--- src/rtl/alu_simple_pkg.sv ---
// Shared opcode and shift-control encodings for alu_simple.
// Rotate encodings are always defined; ALU_SIMPLE_ROTATE_EN only gates the logic.
package alu_simple_pkg;

    typedef enum logic [3:0] {
        OP_ADD = 4'b0000,
        OP_SUB = 4'b0001,
        OP_MUL = 4'b0010,
        OP_OR  = 4'b0011,
        OP_AND = 4'b0100,
        OP_XOR = 4'b0101
    } alu_op_e;

    typedef enum logic [2:0] {
        SR_NONE = 3'b000,
        SR_SRL  = 3'b001,
        SR_SLL  = 3'b010,
        SR_ROR  = 3'b011,
        SR_ROL  = 3'b100,
        SR_SRA  = 3'b101
    } sr_cont_e;

endpackage

--- src/rtl/alu_shifter.sv ---
// Combinational shift/rotate unit operating on In2.
// Rotates are compiled only when ALU_SIMPLE_ROTATE_EN is defined; otherwise they yield 0.
module alu_shifter
    import alu_simple_pkg::*;
#(
    parameter int unsigned DATA_W  = 32,
    parameter int unsigned SHAMT_W = 5
) (
    input  logic [DATA_W-1:0]  In2,
    input  logic [2:0]         SR_Cont,
    input  logic [SHAMT_W-1:0] SR_Bit,
    output logic [DATA_W-1:0]  sh_out
);

`ifdef ALU_SIMPLE_ROTATE_EN
    // Shifting a doubled copy avoids the shift-by-DATA_W corner case at SR_Bit = 0.
    logic [2*DATA_W-1:0] dbl_r;
    logic [2*DATA_W-1:0] dbl_l;

    always_comb begin
        dbl_r = {In2, In2} >> SR_Bit;
        dbl_l = {In2, In2} << SR_Bit;
    end
`endif

    always_comb begin
        sh_out = '0;
        case (SR_Cont)
            SR_SRL: sh_out = In2 >> SR_Bit;
            SR_SLL: sh_out = In2 << SR_Bit;
            SR_SRA: sh_out = DATA_W'($signed(In2) >>> SR_Bit);
`ifdef ALU_SIMPLE_ROTATE_EN
            SR_ROR: sh_out = dbl_r[DATA_W-1:0];
            SR_ROL: sh_out = dbl_l[2*DATA_W-1:DATA_W];
`endif
            default: sh_out = '0;
        endcase
    end

endmodule

--- src/rtl/alu_simple.sv ---
// Registered ALU: arithmetic/logic by opcode, or shift/rotate of In2 when SR_Cont != 0.
// Rotate modes depend on ALU_SIMPLE_ROTATE_EN (see alu_shifter).
module alu_simple
    import alu_simple_pkg::*;
#(
    parameter int unsigned DATA_W  = 32,
    parameter int unsigned SHAMT_W = 5
) (
    input  logic               clk,
    input  logic               rst_n,
    input  logic [DATA_W-1:0]  In1,
    input  logic [DATA_W-1:0]  In2,
    input  logic [3:0]         opcode,
    input  logic [2:0]         SR_Cont,
    input  logic [SHAMT_W-1:0] SR_Bit,
    output logic [DATA_W-1:0]  Out
);

    logic [DATA_W-1:0] sh_out;
    logic [DATA_W-1:0] res;

    alu_shifter #(
        .DATA_W  (DATA_W),
        .SHAMT_W (SHAMT_W)
    ) u_shifter (
        .In2     (In2),
        .SR_Cont (SR_Cont),
        .SR_Bit  (SR_Bit),
        .sh_out  (sh_out)
    );

    // Any nonzero SR_Cont selects the shifter, so opcode is a don't-care there.
    always_comb begin
        res = '0;
        if (SR_Cont != SR_NONE) begin
            res = sh_out;
        end else begin
            case (opcode)
                OP_ADD:  res = In1 + In2;
                OP_SUB:  res = In1 - In2;
                OP_MUL:  res = In1 * In2;
                OP_OR:   res = In1 | In2;
                OP_AND:  res = In1 & In2;
                OP_XOR:  res = In1 ^ In2;
                default: res = '0;
            endcase
        end
    end

    always_ff @(posedge clk) begin
        if (!rst_n) begin
            Out <= '0;
        end else begin
            Out <= res;
        end
    end

endmodule

--- config.mk ---
export PLATFORM = ihp-sg13g2
export DESIGN_NAME = alu_simple
export DESIGN_NICKNAME = d
export VERILOG_FILES = /design/src/rtl/alu_simple_pkg.sv /design/src/rtl/alu_shifter.sv /design/src/rtl/alu_simple.sv
export SDC_FILE = /design/constraint.sdc
export NUM_CORES = 2
export LEC_CHECK = 0
export CORE_MARGIN = 20
export CORE_UTILIZATION = 45
export DETAILED_ROUTE_END_ITERATION = 16
export DONT_BUFFER_PORTS = 1
export PLACE_DENSITY = 0.64
export SYNTH_ARGS = -nofsm -noshare
export SYNTH_HDL_FRONTEND = slang
export SYNTH_SLANG_ARGS = --single-unit
export TNS_END_PERCENT = 30
--- constraint.sdc ---
create_clock -name clk -period 4.6 [get_ports clk]
set_input_delay 0.92 -clock clk [delete_from_list [all_inputs] [get_ports clk]]
set_output_delay 0.92 -clock clk [all_outputs]
set_load 0.05 [all_outputs]
### Word-level counts from Yosys, hierarchy flattened

Index checks and enable logic that the tools add are counted.
W data, S select, Z words.

| word-level totals | value |
|---|---|
| input port bits | 78 |
| logic and storage cells | 23 |
| latch bits | 0 |
| ROM bits | 0 |
| memories | 0 |
| output and inout bits | 32 |
| RAM bits | 0 |
| flip-flop bits (word level) | 32 |

| cells by class | value |
|---|---|
| eq/ne operators | 8 |
| add/subtract/negate cells | 2 |
| muxes and demuxes | 3 |
| reduce and logical (&&, ||, !) cells | 2 |
| multipliers | 1 |
| divide/modulo/power cells | 0 |
| $lt $le $gt $ge | 0 |
| bitwise gates (word level) | 3 |
| shift-type cells | 3 |

Operators with widths:

| kind | number |
|---|---|
| $pmux W32 S6 | 1 |
| $pmux W32 S3 | 1 |
| $add A32 B32 Y32 | 1 |
| $and A32 B32 Y32 | 1 |
| $mul A32 B32 Y32 | 1 |
| $mux W32 | 1 |
| $or A32 B32 Y32 | 1 |
| $shl A32 B5 Y32 | 1 |
| $shr A32 B5 Y32 | 1 |
| $sshr A32 B5 Y32 | 1 |
| $sub A32 B32 Y32 | 1 |
| $xor A32 B32 Y32 | 1 |
| $eq A4 B2 Y1 const B | 2 |
| $eq A4 B3 Y1 const B | 2 |
| $eq A4 B1 Y1 const B | 1 |
| $logic_not A4 Y1 | 1 |
| $eq A3 B1 Y1 const B | 1 |
| $eq A3 B2 Y1 const B | 1 |
| $eq A3 B3 Y1 const B | 1 |
| $reduce_bool A3 Y1 | 1 |

### Longest topological paths before layout

| logic depth | value |
|---|---|
| depth after elaboration | 3 |
| depth in mapped cells | 36 |
| depth with buffers taken out | 26 |

### Hierarchy

Synthesis repeated with hierarchy kept, for this count alone.

| unflattened totals | value |
|---|---|
| cells, all modules | 4905 |
| area, all modules | 52819.1 um^2 |

Modules (own cells, without submodules):

| module | cells each | seq. area each (um^2) | area each (um^2) | instances |
|---|---|---|---|---|
| alu_simple | 4443 | 1567.6 | 46308.1 | 1 |
| alu_shifter | 462 | 0.0 | 6511.0 | 1 |

### Least setup slack after synthesis

No wires, ideal clock.

| timing | value |
|---|---|
| path type | in2reg |
| start point | input port In1[5] |
| end point | register Out[31] |
| arrival | 4.519 ns |
| setup time | 0.117 ns |
| setup slack | -0.035 ns |
| cell stages on the path | 32 |
| buffers on the path | 6 |
| required time | 4.483 ns |
| cells stage by stage | buf_8 > buf_8 > buf_8 > buf_4 > nand2_1 > xnor2_1 > xnor2_1 > xor2_1 > xor2_1 > a21o_1 > a21oi_1 > or3_1 > buf_1 > a21o_1 > and4_1 > buf_1 > or2_2 > xor2_1 > xor2_1 > xor2_1 > xnor2_1 > nand4_1 > o21ai_1 > a21oi_2 > o21ai_1 > a21o_2 > nand3_1 > a21oi_2 > o21ai_1 > a21oi_2 > xnor2_1 > a21o_1 |

| between the ends | value |
|---|---|
| word-level cells in the longest chain between the ends | 3 |
| elaborated cells between the ends (all ways) | 5 |
| classes of those cells | add/sub (2); mul (1); mux (2) |

Ends and longest elaborated chain:

| element | RTL line | text |
|---|---|---|
| start: declaration | alu_simple.sv:11 | `input logic [DATA_W-1:0] In1,` |
| $mul A32 B32 Y32, or another cell as far along | alu_simple.sv:41 | `OP_MUL: res = In1 * In2;` |
| $pmux W32 S6 * | alu_simple.sv:38 | `case (opcode)` |
| $mux W32 * | alu_simple.sv:35 | `if (SR_Cont != SR_NONE) begin` |
| end signal: assignment | alu_simple.sv:54 | `Out <= res;` |
| end: declaration | alu_simple.sv:16 | `output logic [DATA_W-1:0] Out` |

Mark *: on every way between the ends. The rest lies on a longest branch, timed or not.
A chain may end at the register's enable or synchronous reset.

### Worst setup path in the final report

| timing | value |
|---|---|
| start point | input port In2[2] |
| end point | register Out[22] |

| between the ends | value |
|---|---|
| word-level cells in the longest chain between the ends | 3 |
| elaborated cells between the ends (all ways) | 9 |
| classes of those cells | add/sub (2); mul (1); shift (3); mux (3) |

Ends and longest elaborated chain:

| element | RTL line | text |
|---|---|---|
| start: declaration | alu_simple.sv:12 | `input logic [DATA_W-1:0] In2,` |
| $mul A32 B32 Y32, or another cell as far along | alu_simple.sv:41 |  |
| $pmux W32 S6 / $pmux W32 S3 (equally long branches) | alu_simple.sv:38, alu_shifter.sv:28 |  |
| $mux W32 * | alu_simple.sv:35 |  |

Marked as above.

==> reports/metrics.cfg <==
[drt]
top_layer=Metal5
drt_iter0_markers=2349
first_pass_iters=5
drt_wl_total_mm=141
route.metal3.wl_mm=63.9
drc_errors=0
metal2_length_mm=66.2
viasPerCell=6.44
vias=34035
route.metal4.wl_mm=10.3
wire_per_inst_um=26.6
ant_nets=0

[layout]
drive_gt1_share_pct=1.80
area_growth_pct=2.51
fin_nets=5361
insertedDiodeCount=0
regArea_mm2=0.00157
top_register=Out
multi_input_area_mm2=0.0456
n_fill_cell=7548
largest_reg_flops=32
largest_registers=Out (32)

[clock_network]
h-tree-depth=3
cts_tree=done
clock-sinks=32
cts_buffer_depth=2
numCtsBuffers=9
ctsHoldBuffers=0
clk_pin_slew_ns=0.02
ctsRootBufferMaster=buf_16

[flow_run]
max_cap_viol_count=0

[placed_design]
port_buffers=0
gp_congestion=0.540
place_hpwl_mm=103

[worst_hold_path]
min_from=rst_n
whs_path_depth=1
min_to=Out[19]
hold_path.class=in2reg

[logic_synthesis]
yosysMostFrequentCell=nand2_1
synth_mux_area_share_pct=5.18
yosys.area_share.simple_pct=32.4
synth_flop_cell=dfrbpq_1
synth_commonest_cells=nand2_1 (828), xnor2_1 (759), o21ai_1 (473)
ys_seq_elements=32
synthXorXnorAreaFrac_pct=27.7
synth-compound-area-share_pct=21.0
syn_avg_cell_area_um2=10.6
synth_comb_area_leader=simple AND/OR/NAND/NOR gates
synth_cell_types=41
seq_area_frac_synth_pct=2.97
yosys.area.top_type=xnor2_1
netlist_area_mm2=0.0528
yosysWarnings=1
syn_inst=4961
netlist_top_cells_area=xnor2_1 (21%), nand2_1 (11%), o21ai_1 (8.1%), xor2_1 (6.8%), a21oi_1 (6.4%)
yosysTopAreaCellShare_pct=20.9

[global_route]
grt_pass1_vias=30855
grt_util_all_layers_pct=11.9
antenna_found_initial=0
grt_max_degree=88
grt_pass1_wl_mm=210
gr-total-overflow=0

[sta]
worst_slew_pin_slew_ns=0.546
rsz0062_at_grt=true
holdWs_ns=0.846
fmax_mhz=214
relSlewSlack_pct=78.2
fin_tns_setup_ns=-0.139
drv_fanout=0
setup_ws_ns=-0.0736
final-hold-violation-count=0
finalSetupViolCount=3
period_needed_ns=4.67
min_period_over_period_pct=102
finalMaxSlewViolations=0

[setup_path]
worst_setup_path_startpoint=In2[2]
max_stage_delay_ns=0.29
cp.required_ns=4.63
crit_slowest_cell=o21ai_1
cp.arrival_ns=4.71
path_class=in2reg
start_kind=input pin
path_delay_family=compound AO/OA/AOI/OAI gates
endpoint_kind=flop
crit_buf_inv=8
cp_common_cell=buf_1
worstPathMaxFanout=87

[floorplan]
fp.dieW_um=383
die_y_um=383
tap-cell-count=0
dieArea_mm2=0.146
num_rows=89
core_mm2=0.115
pin_count=110
start_util_pct=45.9

[outcome]
violations=negative setup slack
status=complete, but fails checks

## worst max path at each step
stage,end,slack (ns),depth (start not counted)
6_report,Out[22],-0.07,29
5_1_grt,Out[22],-0.47,34
4_1_cts,Out[28],-0.07,29
3_5_place_dp,Out[31],-0.38,27
3_3_place_gp,Out[31],-0.21,27
2_1_floorplan,Out[31],-0.01,30
## layer usage
layer   global-route usage, %  up-vias
Metal2                   28.0    15556
Metal5                 0.0415        -
Metal3                   20.0     1488
Metal1                      -    16959
Metal4                  0.420       32
## placed cells by master, fill, tap and decap left out, types with 25 or more instances in the layout
| cell | Yosys | final |
|---|---|---|
| a21o_1 | 97 | 97 |
| o21ai_1 | 473 | 473 |
| nand2_1 | 828 | 826 |
| nor3_1 | 72 | 69 |
| and2_1 | 146 | 146 |
| xor2_1 | 248 | 248 |
| dfrbpq_1 | 32 | 32 |
| or2_1 | 124 | 124 |
| xnor2_1 | 759 | 759 |
| inv_1 | 100 | 100 |
| nand3_1 | 77 | 77 |
| nor2_1 | 414 | 413 |
| buf_2 | 61 | 36 |
| nand4_1 | 90 | 90 |
| a21oi_1 | 370 | 365 |
| mux2_1 | 138 | 138 |
| nor2b_1 | 72 | 72 |
| buf_1 | 322 | 719 |
| tiehi | 1 | 32 |
| a22oi_1 | 122 | 122 |
| a221oi_1 | 52 | 52 |
| or3_1 | 25 | 25 |
| nand2b_1 | 130 | 130 |
## area by class of cell
type / count / area share (%)
tie cells: 32 / 0.429
clock buffers: 9 / 0.754
repair buffers: 766 / 10.6
flip-flops and latches: 32 / 2.90
multi-input cells: 4341 / 84.3
inverters: 101 / 1.02
## metrics by stage
step | cell area (um^2) | setup WS, ns | utilization [%] | std cells
after floorplan | 53100 | -0.0108 | - | 4992
after global placement | 53400 | -0.206 | 46.4 | 5236
after detailed placement | 53400 | -0.377 | 46.4 | 5236
after CTS | 54000 | -0.0663 | 46.9 | 5266
after global routing | 54100 | -0.475 | 47.0 | 5281
final | 54100 | -0.0736 | 47.0 | 5281
## logic make-up (layout without fill, tap and decap cells)
group,after synthesis,after routing
simple gates,2067,2067
compound gates,1123,1123
xor+xnor,1007,1007
buf+inv,587,876
mux,144,144
flops,32,32
other cells,1,32
## what timing repair did
item,4_1_cts,5_1_grt
setup buffers,21,15
endpoints found under the hold margin,0,0
pin swaps,37,27
setup endpoints to repair,9,15
resized for setup,6,8
Power is left out: the tool's default activity adds up to more than one toggle a clock period on the data nets, which glitch-free logic cannot reach.
